### src/rtl/apb_arb_pkg.sv
// Shared types and constants for the two-requester APB bus arbiter.
package apb_arb_pkg;

    // Number of bus requesters (core load/store port and DMA/test port).
    localparam int unsigned NUM_REQ = 2;

    // Peripheral slot index is taken from this address field.
    localparam int unsigned SLV_SEL_LSB = 12;
    localparam int unsigned SLV_SEL_W   = 4;

    // APB master sequencing states.
    typedef enum logic [1:0] {
        ST_IDLE,
        ST_SETUP,
        ST_ACCESS,
        ST_RESP
    } state_e;

endpackage

### src/rtl/rr_arbiter_2.sv
// Two-way round-robin arbiter: pointer holder wins a tie, a lone requester
// always wins, and the pointer moves to the other requester after a grant.
module rr_arbiter_2
    import apb_arb_pkg::*;
(
    input  logic [NUM_REQ-1:0] req_i,
    input  logic               ptr_i,
    input  logic               gnt_en_i,
    output logic [NUM_REQ-1:0] gnt_o,
    output logic               ptr_o
);

    // Grant selection and next pointer value.
    always_comb begin
        gnt_o = req_i;
        if (req_i == 2'b11) begin
            gnt_o = ptr_i ? 2'b10 : 2'b01;
        end
        ptr_o = ptr_i;
        if (gnt_en_i && (gnt_o != '0)) begin
            // Granting requester 0 hands priority to 1 and vice versa.
            ptr_o = gnt_o[0];
        end
    end

endmodule

### src/rtl/apb_bus_arbiter.sv
// APB master front end shared by two requesters: round-robin grant, slot
// decode, SETUP/ACCESS sequencing with timeout, registered completion.
module apb_bus_arbiter
    import apb_arb_pkg::*;
#(
    parameter int unsigned NUM_SLV = 4,
    parameter int unsigned ADDR_W  = 32,
    parameter int unsigned TIMEOUT = 16
) (
    input  logic                            PCLK,
    input  logic                            PRESET,
    input  logic [NUM_REQ-1:0]              req,
    input  logic [NUM_REQ-1:0][ADDR_W-1:0]  addr,
    input  logic [NUM_REQ-1:0]              write,
    input  logic [NUM_REQ-1:0][31:0]        wdata,
    output logic [NUM_REQ-1:0]              done,
    output logic [NUM_REQ-1:0]              err,
    output logic [31:0]                     rdata,
    output logic [ADDR_W-1:0]               PADDR,
    output logic                            PWRITE,
    output logic [31:0]                     PWDATA,
    output logic                            PENABLE,
    output logic [NUM_SLV-1:0]              PSEL,
    input  logic [NUM_SLV-1:0][31:0]        PRDATA,
    input  logic [NUM_SLV-1:0]              PREADY
);

    localparam int unsigned CNT_W = $clog2(TIMEOUT + 1);

    state_e                 state_q, state_d;
    logic                   ptr_q, ptr_d;
    logic                   gidx_q, gidx_d;
    logic [SLV_SEL_W-1:0]   slot_q, slot_d;
    logic [CNT_W-1:0]       cnt_q, cnt_d;
    logic [ADDR_W-1:0]      paddr_q, paddr_d;
    logic                   pwrite_q, pwrite_d;
    logic [31:0]            pwdata_q, pwdata_d;
    logic                   penable_q, penable_d;
    logic [NUM_SLV-1:0]     psel_q, psel_d;
    logic [NUM_REQ-1:0]     done_q, done_d;
    logic [NUM_REQ-1:0]     err_q, err_d;
    logic [31:0]            rdata_q, rdata_d;

    logic [NUM_REQ-1:0]     gnt;
    logic                   gnt_any;
    logic                   gnt_idx;
    logic                   ptr_nxt;
    logic [SLV_SEL_W-1:0]   req_slot;
    logic                   slot_ok;
    logic                   sel_ready;
    logic [31:0]            sel_rdata;
    logic                   tmo_hit;

    function automatic logic [NUM_SLV-1:0] slot_onehot(input logic [SLV_SEL_W-1:0] s);
        logic [NUM_SLV-1:0] oh;
        oh = '0;
        for (int unsigned i = 0; i < NUM_SLV; i++) begin
            if (s == SLV_SEL_W'(i)) oh[i] = 1'b1;
        end
        return oh;
    endfunction

    rr_arbiter_2 u_arb (
        .req_i    (req),
        .ptr_i    (ptr_q),
        .gnt_en_i (state_q == ST_IDLE),
        .gnt_o    (gnt),
        .ptr_o    (ptr_nxt)
    );

    assign gnt_any  = |gnt;
    assign gnt_idx  = gnt[1];
    assign req_slot = addr[gnt_idx][SLV_SEL_LSB +: SLV_SEL_W];
    assign slot_ok  = (32'(req_slot) < NUM_SLV);
    assign tmo_hit  = (cnt_q == CNT_W'(TIMEOUT));

    // Only the latched slot's ready/read data are ever looked at.
    always_comb begin
        sel_ready = 1'b0;
        sel_rdata = '0;
        for (int unsigned i = 0; i < NUM_SLV; i++) begin
            if (slot_q == SLV_SEL_W'(i)) begin
                sel_ready = PREADY[i];
                sel_rdata = PRDATA[i];
            end
        end
    end

    // State register.
    always_ff @(posedge PCLK) begin
        if (PRESET) state_q <= ST_IDLE;
        else        state_q <= state_d;
    end

    // Next-state logic.
    always_comb begin
        state_d = state_q;
        unique case (state_q)
            ST_IDLE:   if (gnt_any) state_d = slot_ok ? ST_SETUP : ST_RESP;
            ST_SETUP:  state_d = ST_ACCESS;
            ST_ACCESS: if (sel_ready || tmo_hit) state_d = ST_RESP;
            ST_RESP:   state_d = ST_IDLE;
            default:   state_d = ST_IDLE;
        endcase
    end

    // Next values of the registered outputs and the latched request.
    always_comb begin
        ptr_d     = ptr_nxt;
        gidx_d    = gidx_q;
        slot_d    = slot_q;
        cnt_d     = cnt_q;
        paddr_d   = paddr_q;
        pwrite_d  = pwrite_q;
        pwdata_d  = pwdata_q;
        penable_d = 1'b0;
        psel_d    = '0;
        done_d    = '0;
        err_d     = '0;
        rdata_d   = rdata_q;
        unique case (state_q)
            ST_IDLE: begin
                if (gnt_any) begin
                    gidx_d = gnt_idx;
                    if (slot_ok) begin
                        slot_d   = req_slot;
                        paddr_d  = addr[gnt_idx];
                        pwrite_d = write[gnt_idx];
                        pwdata_d = wdata[gnt_idx];
                        psel_d   = slot_onehot(req_slot);
                    end else begin
                        // Unmapped slot: answer straight away, bus untouched.
                        done_d[gnt_idx] = 1'b1;
                        err_d[gnt_idx]  = 1'b1;
                        rdata_d         = '0;
                    end
                end
            end
            ST_SETUP: begin
                psel_d    = slot_onehot(slot_q);
                penable_d = 1'b1;
                cnt_d     = CNT_W'(1);
            end
            ST_ACCESS: begin
                if (sel_ready) begin
                    done_d[gidx_q] = 1'b1;
                    rdata_d        = pwrite_q ? '0 : sel_rdata;
                    cnt_d          = '0;
                end else if (tmo_hit) begin
                    done_d[gidx_q] = 1'b1;
                    err_d[gidx_q]  = 1'b1;
                    rdata_d        = '0;
                    cnt_d          = '0;
                end else begin
                    psel_d    = slot_onehot(slot_q);
                    penable_d = 1'b1;
                    cnt_d     = cnt_q + CNT_W'(1);
                end
            end
            ST_RESP: cnt_d = '0;
            default: cnt_d = '0;
        endcase
    end

    // Datapath and output registers.
    always_ff @(posedge PCLK) begin
        if (PRESET) begin
            ptr_q     <= 1'b0;
            gidx_q    <= 1'b0;
            slot_q    <= '0;
            cnt_q     <= '0;
            paddr_q   <= '0;
            pwrite_q  <= 1'b0;
            pwdata_q  <= '0;
            penable_q <= 1'b0;
            psel_q    <= '0;
            done_q    <= '0;
            err_q     <= '0;
            rdata_q   <= '0;
        end else begin
            ptr_q     <= ptr_d;
            gidx_q    <= gidx_d;
            slot_q    <= slot_d;
            cnt_q     <= cnt_d;
            paddr_q   <= paddr_d;
            pwrite_q  <= pwrite_d;
            pwdata_q  <= pwdata_d;
            penable_q <= penable_d;
            psel_q    <= psel_d;
            done_q    <= done_d;
            err_q     <= err_d;
            rdata_q   <= rdata_d;
        end
    end

    assign PADDR   = paddr_q;
    assign PWRITE  = pwrite_q;
    assign PWDATA  = pwdata_q;
    assign PENABLE = penable_q;
    assign PSEL    = psel_q;
    assign done    = done_q;
    assign err     = err_q;
    assign rdata   = rdata_q;

endmodule
### config.mk
export PLATFORM = asap7
export DESIGN_NAME = apb_bus_arbiter
export DESIGN_NICKNAME = d
export VERILOG_FILES = /design/src/rtl/apb_arb_pkg.sv /design/src/rtl/rr_arbiter_2.sv /design/src/rtl/apb_bus_arbiter.sv
export SDC_FILE = /design/constraint.sdc
export NUM_CORES = 1
export LEC_CHECK = 0
export BUFFER_PORTS_ARGS = -buffer_cell BUFx2_ASAP7_75t_R
export CORE_MARGIN = 1
export CORE_UTILIZATION = 50
export CORNER = BC
export CTS_BUF_LIST = BUFx8_ASAP7_75t_R
export DETAILED_ROUTE_END_ITERATION = 7
export HOLD_SLACK_MARGIN = 5.0
export PLACE_DENSITY = 0.9
export SLEW_MARGIN = 20
export SYNTH_ARGS = -nofsm -noshare
export SYNTH_HDL_FRONTEND = slang
export SYNTH_HIERARCHICAL = 1
export SYNTH_MINIMUM_KEEP_SIZE = 0
export SYNTH_SLANG_ARGS = --single-unit
export TNS_END_PERCENT = 100
### constraint.sdc
# times in ps, capacitances in fF
create_clock -name PCLK -period 235 [get_ports PCLK]
set_clock_uncertainty 10 [all_clocks]
set_input_delay 35.25 -clock PCLK [delete_from_list [all_inputs] [get_ports PCLK]]
set_output_delay 35.25 -clock PCLK [all_outputs]
set_load 3 [all_outputs]
# Word level (Yosys, flattened, before mapping)
# Index checks and enable logic that the tools add are counted.
[classes]
add_sub_neg = 1
n_mul = 0
div = 0
magnitude_cmp = 5
n_eq_ne = 15
shift = 0
mux = 56
n_bitwise = 0
reduce_logical = 15
[ops]
columns = ["operator", "n"]
rows = [
  ["$mux W32", 13],
  ["$pmux W32 S2", 1],
  ["$mux W2", 10],
  ["$mux W1", 18],
  ["$eq A4 B2 Y1 const B", 4],
  ["$mux W4", 4],
  ["$pmux W5 S3", 1],
  ["$pmux W4 S3", 1],
  ["$mux W5", 2],
  ["$eq A4 B1 Y1 const B", 2],
  ["$logic_not A4 Y1", 2],
  ["$pmux W2 S2", 2],
  ["$pmux W2 S4", 1],
  ["$eq A2 B2 Y1 const B", 3],
  ["$ne A2 B2 Y1 const B", 3],
  ["$add A5 B1 Y5 const B", 1],
  ["$eq A5 B5 Y1 const B", 1],
  ["$lt A1 B2 Y1 const B", 2],
  ["$lt A4 B3 Y1 const B", 1],
  ["$reduce_and A2 Y1", 2],
  ["$reduce_and A4 Y1", 1],
  ["$reduce_bool A2 Y1", 2],
  ["$logic_and A1 B1 Y1", 3],
  ["$ne A3 B3 Y1 const B", 1],
  ["9 further kinds", 11],
]
[word_totals]
register_bits = 119
latchBits = 0
ramBits = 0
romBits = 0
in_bits = 266
out_inout_bits = 106
elab_cells = 105
n_memories = 0

# Depth between registers and ports, before layout
# Gate-level depths: netlist (run 1).
[logic_depth]
ltp_word = 9
mapped_depth = 10
ltp_nobuf = 8

# Cells and area by module
# Netlist (run 1), hierarchy kept.
[by_module_without_submodules]
columns = ["module", "instances", "cells_each", "area_per_inst_um2", "seq_area_each_um2"]
rows = [
  ["apb_bus_arbiter", 1, 871, 98.109, 33.534],
  ["rr_arbiter_2", 1, 7, 0.554, 0.000],
]

# Worst setup path before layout (run 1)
# No wires, ideal clock.
[synth_path]
path_kind = "register to register"
start = "register ptr_q"
end = "register paddr_q[22], in the netlist PADDR[22]"
setup_ps = 10.1
arrival_time_ps = 202.4
t_required_ps = 214.9
path_slack_ps = 12.5
stages_incl_launch_ff = 11
path_buffers = 3
synth_period_minus_slack_ps = 222.5
path_cell_list = "DFFHQNx1 -> INVx1 -> NAND2x1 -> AND2x2 -> INVx1 -> OR3x1 -> AO21x1 -> BUFx2 -> BUFx3 -> BUFx2 -> OA211x2"
[synth_between]
elab_cells_between_ends = 7
[synth_rtl]
columns = ["element", "line", "source"]
rows = [
  ["start, declared", "apb_bus_arbiter.sv:31", "logic ptr_q, ptr_d;"],
  ["start signal, assigned", "apb_bus_arbiter.sv:181", "ptr_q <= ptr_d;"],
  ["$mux W2", "rr_arbiter_2.sv:17", "gnt_o = ptr_i ? 2'b10 : 2'b01;"],
  ["$mux W2", "rr_arbiter_2.sv:16", "if (req_i == 2'b11) begin"],
  ["net gnt[0]", "apb_bus_arbiter.sv:44", "logic [NUM_REQ-1:0] gnt;"],
  ["$reduce_or A2 Y1", "apb_bus_arbiter.sv:71", "assign gnt_any = |gnt;"],
  ["$reduce_and A3 Y1 (no source line)", "-", ""],
  ["end signal, assigned", "apb_bus_arbiter.sv:185", "paddr_q <= paddr_d;"],
  ["end, declared", "apb_bus_arbiter.sv:35", "logic [ADDR_W-1:0] paddr_q, paddr_d;"],
]
# The timed path passes the listed nets, and every way through them passes these cells. The select of a mux whose other input is x is not followed.
# A chain may end at the register's enable or synchronous reset.

# Worst setup path in the final report (run 1)
[layout_path]
start = "register ptr_q"
end = "register psel_q[1], in the netlist PSEL[1]"
[layout_between]
elab_chain_len = 9
elab_cells_between_ends = 11
[layout_lines]
columns = ["element", "line", "source"]
rows = [
  ["$mux W2 (*)", "rr_arbiter_2.sv:17", ""],
  ["$mux W2 (*)", "rr_arbiter_2.sv:16", ""],
  ["net gnt[1]", "apb_bus_arbiter.sv:44", ""],
  ["parallel branches: the longest is 5 deep, another holds $lt A4 B3 Y1", "-", ""],
  ["$mux W4 (*)", "apb_bus_arbiter.sv:123", "if (gnt_any) begin"],
  ["$pmux W4 S3 (*)", "apb_bus_arbiter.sv:121", "unique case (state_q)"],
  ["end signal, assigned", "apb_bus_arbiter.sv:189", "psel_q <= psel_d;"],
  ["end, declared", "apb_bus_arbiter.sv:39", "logic [NUM_SLV-1:0] psel_q, psel_d;"],
]
# Mark *: on every way through the listed nets, which the timed path passes. The select of a mux whose other input is x is not followed.

==> flow_summary.json, run 1 <==
{
  "nNetsFinal": 1497,
  "synth_compound_area_frac": 0.300,
  "io_pins": 372,
  "wl_mm": 2.71,
  "final_hold_viol_count": 0,
  "maxCapViolations": 0,
  "clk_pin_slew_ps": 11,
  "ctsRootBufferMaster": "BUFx8",
  "most-common-layout-cells": "BUFx2 (371), AND2x2 (170), AO21x1 (164)",
  "viasPerCell": 6.69,
  "synth-simple-area-share": 0.250,
  "drc_errors": 0,
  "avgSynthCellArea_um2": 0.112,
  "async_flop_share": 0,
  "grt_pass1_vias": 8846,
  "ys_ff_latch": 115,
  "layout-drive-gt1-share": 0.574,
  "avgRoutedWirePerCell_um": 2.01,
  "worstHoldPathCells": 3,
  "vdd_drop_max_v": 0.00577,
  "clk_latency_ps": 46,
  "yosysUniqueCellTypes": 28,
  "cts_max_level": 4,
  "area_delta_synth_final_pct": 32.9,
  "grt_max_degree": 65,
  "port_buffers": 371,
  "syn_inst": 878,
  "tightestPinTransition_ps": 111,
  "crit_path_start_kind": "flop",
  "place.gp.congestion": 0.593,
  "worstSetupEndpointType": "flop",
  "crit_type": "flop to flop",
  "cp_max_fo": 63,
  "fp.dieArea_um2": 258,
  "tritoncts": "done",
  "fill_cells": 1024,
  "rsz0062_at_grt": "no",
  "slew_headroom": 0.654,
  "syn_nets": 1144,
  "seq_area_frac_synth": 0.340,
  "leakagePower_nw": 87.6,
  "power_density_nw_per_um2": 17400,
  "status": "complete, no violations",
  "setup_viol": 0,
  "period_minus_slack_ps": 234,
  "synth-adder-area-share": 0,
  "synth_area_um2": 98.7,
  "fin_tns_setup_ps": 0,
  "final_common_cell": "BUFx2",
  "synth_comb_area_leader": "compound AO/OA/AOI/OAI gates",
  "final-max-slew-violation-count": 0,
  "grt_pass1_wl_mm": 4.17,
  "die_w_um": 16.0,
  "first_pass_iters": 4,
  "hp-class": "input port to flop",
  "dpl_cell_area_um2": 126,
  "dpl.hpwl_mm": 2.17,
  "overflow": 0,
  "antenna_left": 0,
  "multi_input_area_um2": 54.4,
  "antenna_cells": 0,
  "drt_iter0_drc": 198,
  "r2r_cells": 8,
  "rows": 51,
  "grt_usage": 0.124,
  "fin_crit_sh": 0.997,
  "worstPathArrival_ps": 261,
  "die_h_um": 16.0,
  "design_area_um2": 131,
  "coreArea_um2": 193,
  "regArea_um2": 33.5,
  "crit_required_ps": 261,
  "ctsHoldBuffers": 0,
  "via_count": 9002,
  "synth_xor_area_frac": 0,
  "cts.sinks": 115,
  "initial_core_util": 0.512,
  "ys.flop_type": "DFFHQNx1",
  "cts_buffer_depth": 2,
  "fmax_ghz": 4.27,
  "ys_warn_count": 33,
  "numCtsBuffers": 17
}
worst max-delay path, stage by stage (launching register included):
cell and delay (ps):
DFFHQNx1 36, INVx1 11, OA21x2 22, BUFx6f 19, AND2x2 33, AO21x1 18
INVx1 11, AND2x2 16, AO32x1 19
layout make-up:
cell class,count,area share
clock inverter,11,0.00545
tap,102,0.0227
inverter,126,0.0422
sequential,115,0.256
multi-input combinational,569,0.414
timing repair buffer,402,0.231
clock buffer,21,0.0280
metal layers:
layer,global-route usage,vias to the layer above,routed length (um)
M5,0.0757,0,278
M6,0,0,0
M3,0.233,625,1210
M2,0.249,4501,906
M1,-,3625,-
M7,0,-,0
M4,0.0569,251,311
stage by stage:
| step | utilization | worst slack (ps) | cells | power, mW | hold slack, ps |
|---|---|---|---|---|---|
| 2_1_floorplan | - | 12.5 | 878 | 1.38 | 36.0 |
| 3_3_place_gp | 0.656 | 5.00 | 1311 | 1.57 | 35.8 |
| 3_5_place_dp | 0.656 | 1.42 | 1311 | 1.57 | 37.7 |
| 4_1_cts | 0.680 | 3.07 | 1343 | 2.28 | 8.20 |
| 5_1_grt | 0.681 | 4.77 | 1346 | 2.34 | 8.92 |
| 6_report | 0.681 | 0.612 | 1346 | 2.28 | 9.03 |
flip-flops by register name (all words and copies together), names as in the netlist, 3 cells and up:
| register | flops |
|---|---|
| PWDATA | 32 |
| rdata | 32 |
| PADDR | 29 |
| cnt_q | 5 |
| PSEL | 4 |
| slot_q | 3 |
report_power, final:
group	switching, mW	internal [mW]	total, mW
registers	0.0327	0.825	0.858
logic	0.319	0.381	0.701
clock network	0.302	0.418	0.720
logic make-up (layout without fill, tap and decap cells):
logic type             Yosys count  in the layout
flip-flops                     115            115
buffers and inverters          194            560
AND/OR/NAND/NOR                280            280
AO/OA/AOI/OAI                  289            289
cells in the mapped netlist, types with 2 or more instances:
master,count,area share
AND2x2,170,0.15
AO21x1,165,0.15
INVx1,126,0.056
DFFHQNx1,115,0.34
NAND2x1,75,0.066
OA211x2,66,0.078
BUFx2,62,0.046
AO32x2,29,0.039
OR3x1,16,0.014
AOI21x1,7,0.0083
OA21x2,7,0.0072
AO32x1,6,0.0071
AND3x1,5,0.0044
NOR2x1,5,0.0044
AND4x1,4,0.0041
BUFx6f,4,0.0059
AOI211x1,2,0.0035
BUFx3,2,0.0018
NOR3x1,2,0.0033
OR2x2,2,0.0018
path summary, 6_finish.rpt:
path                                          endpoint                   start  slack (ps)
worst max-delay path                PSEL[1]$_SDFF_PP0_        ptr_q$_SDFF_PP0_         0.6
worst min-delay path                PENABLE$_SDFF_PP0_                  PRESET           9
worst max register to register      PSEL[1]$_SDFF_PP0_        ptr_q$_SDFF_PP0_         0.6
worst min register to register  rdata[10]$_SDFFE_PP0P_  rdata[10]$_SDFFE_PP0P_          38
timing repair:
item | CTS | global route
setup endpoints to repair | 1 | 1
resized for setup | 5 | 1
cloned | 0 | 0
setup buffers | 0 | 3
Note: power is estimated with default switching activity, not from simulation.
==> run 2, diff against run 1 <==
--- a/config.mk
+++ b/config.mk
@@ -7,16 +7,14 @@
 export LEC_CHECK = 0
 export BUFFER_PORTS_ARGS = -buffer_cell BUFx2_ASAP7_75t_R
 export CORE_MARGIN = 1
-export CORE_UTILIZATION = 50
+export CORE_UTILIZATION = 49
 export CORNER = BC
 export CTS_BUF_LIST = BUFx8_ASAP7_75t_R
 export DETAILED_ROUTE_END_ITERATION = 7
 export HOLD_SLACK_MARGIN = 5.0
-export PLACE_DENSITY = 0.9
+export PLACE_DENSITY = 0.88
 export SLEW_MARGIN = 20
 export SYNTH_ARGS = -nofsm -noshare
 export SYNTH_HDL_FRONTEND = slang
-export SYNTH_HIERARCHICAL = 1
-export SYNTH_MINIMUM_KEEP_SIZE = 0
 export SYNTH_SLANG_ARGS = --single-unit
 export TNS_END_PERCENT = 100
==> run 2 against run 1 <==
Net effect: the flow now finishes with violations (negative setup slack); first-iteration DRC count grew 5.6%; clock-buffer cell count shrank 4; register-to-register slack lost 4 ps; non-clock buffer count grew 2; worst hold slack gained 0.19 ps; synthesized cell count shrank 0.34%; sequential share of layout area grew 0.20 points; sequential power shrank 2.3%; via count grew 1.4%; power shrank 3.5%; critical endpoint is now rdata[31]$_SDFFE_PP0P_.
==> flow_summary.json, run 2 <==
{
  "fin_tns_setup_ps": -19.7,
  "final_hold_viol_count": 0,
  "avgRoutedWirePerCell_um": 2.04,
  "fmax_ghz": 4.19,
  "drc_errors": 0,
  "dpl.hpwl_mm": 2.17,
  "setup_viol": 9,
  "die_w_um": 16.2,
  "synth_area_leaders": "DFFHQNx1 (34%), AO21x1 (14%), AND2x2 (8.8%), OA211x2 (8.3%), AND3x1 (6.3%)",
  "dpl_cell_area_um2": 126,
  "grt_pass1_wl_mm": 4.20,
  "avgSynthCellArea_um2": 0.112,
  "hp-class": "input port to flop",
  "die_h_um": 16.2,
  "status": "finished with violations",
  "final-max-slew-violation-count": 0,
  "io_pins": 372,
  "cp_top_family": "compound AO/OA/AOI/OAI gates",
  "crit_path_start_kind": "flop",
  "grt_pass1_vias": 8780,
  "synth_area_um2": 98.3,
  "wl_mm": 2.74,
  "critPathBufInv": 1,
  "ys.flop_type": "DFFHQNx1",
  "period_minus_slack_ps": 239,
  "initial_core_util": 0.497,
  "first_pass_iters": 3,
  "syn_nets": 1141,
  "async_flop_share": 0,
  "tightestPinTransition_ps": 131,
  "coreArea_um2": 198,
  "layout-drive-gt1-share": 0.559,
  "utilization": 0.657,
  "cts_max_level": 4,
  "worstPathArrival_ps": 273,
  "synth_top_area_cell": "DFFHQNx1",
  "synth_top_area_frac": 0.341,
  "grt_max_degree": 82,
  "power_density_nw_per_um2": 16900,
  "vdd_drop_max_v": 0.00544,
  "placed_cells": 1306,
  "area_delta_synth_final_pct": 32.3,
  "final_common_cell": "BUFx2",
  "design_area_um2": 130,
  "crit_chain": "AND2x2 -> AO21x1 -> AO221x1 -> NOR2x2 -> OR3x2 -> BUFx6f -> AO32x1",
  "syn_inst": 875,
  "antenna_cells": 0,
  "drt_iter0_drc": 209,
  "rows": 52,
  "fin_ws_ps": -3.76,
  "ys_ff_latch": 115,
  "overflow": 0,
  "seq_area_frac_synth": 0.341,
  "leakagePower_nw": 88.4,
  "post-layout-total-power_mw": 2.20,
  "cts_buffer_depth": 2,
  "clk_latency_ps": 46,
  "clk_pin_slew_ps": 11,
  "synth_common_cells": "AO21x1 (160), INVx1 (118), DFFHQNx1 (115), AND2x2 (99), AND3x1 (71)",
  "fin_cells": 1339,
  "maxCapViolations": 0,
  "failed_checks": "negative setup slack",
  "worstSetupEndpointType": "flop",
  "yosysUniqueCellTypes": 27,
  "cts.sinks": 115,
  "viasPerCell": 6.81,
  "port_buffers": 371,
  "crit_required_ps": 269,
  "most-common-layout-cells": "BUFx2 (372), AO21x1 (160), INVx1 (118)",
  "whs_ps": 9.22,
  "synth_most_common_cell": "AO21x1",
  "cpMaxStageDelayCell": "DFFHQNx1",
  "pre_cts_slack_ps": 8.99,
  "cp_max_fo": 31,
  "fin_crit_sh": 1.02,
  "ctsRootBufferMaster": "BUFx8",
  "ys_warn_count": 1,
  "cp_slowest_stage_delay_ps": 52,
  "fp.dieArea_um2": 261,
  "nNetsFinal": 1489,
  "grt_usage": 0.124,
  "antenna_left": 0,
  "crit_type": "flop to flop",
  "place.gp.congestion": 0.610,
  "slew_headroom": 0.589,
  "tritoncts": "done",
  "numCtsBuffers": 17,
  "via_count": 9124
}
run 2: cell types whose count changed after synthesis, moves of 5 or more:
| cell | previous run | this run |
|---|---|---|
| INVx1 | 126 | 118 |
| OR2x2 | 2 | 68 |
| AO32x2 | 29 | 0 |
| OA21x2 | 7 | 13 |
| AND3x1 | 5 | 71 |
| NAND2x1 | 75 | 7 |
| AO32x1 | 6 | 28 |
| AND5x1 | 0 | 5 |
| AO21x1 | 165 | 160 |
| AND2x2 | 170 | 99 |
| NOR2x1 | 5 | 11 |
run 2: path summary, 6_finish.rpt:
kind	end	cells after the start	slack (ps)	startpoint
hold reg to reg	rdata[29]$_SDFFE_PP0P_	2	36	rdata[29]$_SDFFE_PP0P_
setup / recovery	rdata[31]$_SDFFE_PP0P_	7	-4	slot_q[0]$_SDFFE_PP0P_
setup reg to reg	rdata[31]$_SDFFE_PP0P_	7	-4	slot_q[0]$_SDFFE_PP0P_
hold / removal	state_q[0]$_SDFFE_PP0P_	3	9	req[0]
run 2: logic make-up after synthesis:
logic type | count (synthesis) | synth area share
buffers and inverters | 194 | 0.113
AND/OR/NAND/NOR | 278 | 0.250
flip-flops | 115 | 0.341
AO/OA/AOI/OAI | 288 | 0.296
run 2: final cells by class:
class,instances,area (um2)
Inverter,119,5.23
Timing Repair Buffer,404,30.5
Multi-Input combinational cell,566,53.7
Clock inverter,14,1.11
Clock buffer,17,2.97
Fill cell,1119,67.8
Sequential cell,115,33.5
Tap cell,104,3.03
run 2: repair_timing:
| action | in CTS | in global routing |
|---|---|---|
| gates resized for setup | 3 | 1 |
| setup endpoints to repair | 1 | 1 |
| hold endpoints to repair | 4 | 0 |
| setup buffers | 0 | 1 |
| hold buffers | 1 | 0 |
run 2: metal layers:
layer,wire (um),share of wire,track usage,vias up
M1,-,-,-,3664
M2,860,0.31,0.238,4461
M3,1240,0.45,0.242,729
M4,348,0.13,0.0581,268
M5,289,0.11,0.0717,2
M6,0,0,0,0
M7,0,0,0,-
run 2: power breakdown:
| group | internal, mW | switching [mW] |
|---|---|---|
| Clock | 0.356 | 0.323 |
| Combinational | 0.374 | 0.307 |
| Sequential | 0.818 | 0.0200 |
| Total | 1.55 | 0.650 |
run 2: tightest hold or removal path, cell delays in order:
cell and delay (ps):
BUFx2 16, NOR2x1 12, AOI211x1 13
==> run 3, diff against run 2 <==
--- a/config.mk
+++ b/config.mk
@@ -5,14 +5,14 @@
 export SDC_FILE = /design/constraint.sdc
 export NUM_CORES = 1
 export LEC_CHECK = 0
-export BUFFER_PORTS_ARGS = -buffer_cell BUFx2_ASAP7_75t_R
 export CORE_MARGIN = 1
-export CORE_UTILIZATION = 49
+export CORE_UTILIZATION = 50
 export CORNER = BC
 export CTS_BUF_LIST = BUFx8_ASAP7_75t_R
 export DETAILED_ROUTE_END_ITERATION = 7
+export DONT_BUFFER_PORTS = 1
 export HOLD_SLACK_MARGIN = 5.0
-export PLACE_DENSITY = 0.88
+export PLACE_DENSITY = 0.73
 export SLEW_MARGIN = 20
 export SYNTH_ARGS = -nofsm -noshare
 export SYNTH_HDL_FRONTEND = slang
==> run 3 against run 2 <==
Net effect: the flow now finishes without violations; first-iteration DRC count is 3.8% higher; final cell count is 20% lower; critical path depth shrank 3; cell area decreased by 15%; combinational power decreased by 17%.
==> flow_summary.json, run 3 (synthesis results as in run 2) <==
{
  "grt_pass1_wl_mm": 3.91,
  "tightestPinTransition_ps": 106,
  "power_density_nw_per_um2": 19300,
  "die_h_um": 16.0,
  "setup_viol": 0,
  "cts.sinks": 115,
  "fin_tns_setup_ps": 0,
  "port_buffers": 0,
  "io_pins": 372,
  "tritoncts": "done",
  "final_common_cell": "AO21x1",
  "regArea_um2": 33.5,
  "clk_pin_slew_ps": 13,
  "cts_buffer_depth": 2,
  "rsz0062_at_grt": "no",
  "viasPerCell": 7.69,
  "antenna_left": 0,
  "hp-class": "input port to flop",
  "die_w_um": 16.0,
  "grt_pass1_vias": 7611,
  "slew_headroom": 0.667,
  "area_delta_synth_final_pct": 12.1,
  "worstPathArrival_ps": 183,
  "fmax_ghz": 4.38,
  "antenna_cells": 0,
  "grt_usage": 0.118,
  "final-max-slew-violation-count": 0,
  "crit_type": "flop to output port",
  "nNetsFinal": 1216,
  "place.gp.congestion": 0.572,
  "grt_max_degree": 102,
  "cts_max_level": 4,
  "leakagePower_nw": 74.3,
  "coreArea_um2": 193,
  "clk_latency_ps": 47,
  "first_pass_iters": 4,
  "crit_required_ps": 190,
  "overflow": 0,
  "wl_mm": 2.56,
  "utilization": 0.572,
  "layout-drive-gt1-share": 0.435,
  "ctsRootBufferMaster": "BUFx8",
  "final_hold_viol_count": 0,
  "fill_cells": 1016,
  "multi_input_area_um2": 53.7,
  "avgRoutedWirePerCell_um": 2.41,
  "maxCapViolations": 0,
  "status": "complete, no violations",
  "fin_crit_sh": 0.971,
  "vdd_drop_max_v": 0.00722,
  "most-common-layout-cells": "AO21x1 (160), INVx1 (118), DFFHQNx1 (114)",
  "initial_core_util": 0.510,
  "rows": 51,
  "crit_path_start_kind": "flop",
  "period_minus_slack_ps": 228,
  "numCtsBuffers": 17,
  "dpl.hpwl_mm": 1.87,
  "worstSetupEndpointType": "output port",
  "drt_iter0_drc": 217,
  "fp.dieArea_um2": 257,
  "drc_errors": 0,
  "cp_max_fo": 33,
  "via_count": 8187
}
-- run 3: cell types whose count changed in the layout (fill, tap and decap cells not counted), moves of 2 or more --
cell    before  now
BUFx2      372   99
BUFx3       23   26
INVx3        2    5
BUFx6f       8    6
BUFx8       17   19
INVx2        5    3
INVx5        3    1
-- run 3: layer usage --
metal | up-vias | GRT usage | wire length (um)
M7 | - | 0 | 0
M6 | 0 | 0 | 0
M5 | 0 | 0.0728 | 253
M4 | 256 | 0.0668 | 353
M3 | 687 | 0.209 | 1090
M2 | 4124 | 0.239 | 868
M1 | 3120 | - | -
-- run 3: layout make-up --
type	instances	share of cell area
Multi-Input combinational cell	566	0.487
Sequential cell	115	0.304
Timing Repair Buffer	131	0.0941
Inverter	119	0.0475
Clock buffer	19	0.0302
Tap cell	102	0.0270
Clock inverter	13	0.00940
-- run 3: path summary, 6_finish.rpt --
check	startpoint	endpoint	slack (ps)	cells past startpoint
max	slot_q[1]$_SDFFE_PP0P_	PADDR[13]	7	4
min	addr[52]	PADDR[20]$_SDFFE_PP0P_	7	3
min reg2reg	rdata[9]$_SDFFE_PP0P_	rdata[9]$_SDFFE_PP0P_	41	2
max reg2reg	slot_q[0]$_SDFFE_PP0P_	rdata[2]$_SDFFE_PP0P_	17	6
-- run 3: through the flow --
step                instances  worst slack [ps]  total power, mW  instance area, um2  hold slack (ps)
global route             1065              6.18             2.18                 110             5.50
finish                   1065              6.91             2.12                 110             6.63
global placement          933              18.2             1.38                98.4             22.3
floorplan                 875              15.7             1.35                98.3             34.8
CTS                      1064              3.28             2.13                 110             5.26
detailed placement        933              15.8             1.38                98.4             22.7
-- run 3: repair_timing --
item | 4_1_cts | 5_1_grt
setup buffers | 0 | 1
hold buffers | 99 | 0
endpoints found under the hold margin | 101 | 0
setup endpoints to repair | 1 | 1
gates resized for setup | 3 | 0
-- run 3: critical path: stages (launching register included) --
cell,delay [ps]
DFFHQNx2,44
BUFx6f,20
INVx1,16
BUFx6f,21
BUFx3,21
-- run 3: power breakdown --
part / switching, mW / internal (mW) / total [mW]
clock network: 0.327 / 0.392 / 0.719
logic: 0.274 / 0.294 / 0.567
registers: 0.0183 / 0.818 / 0.837
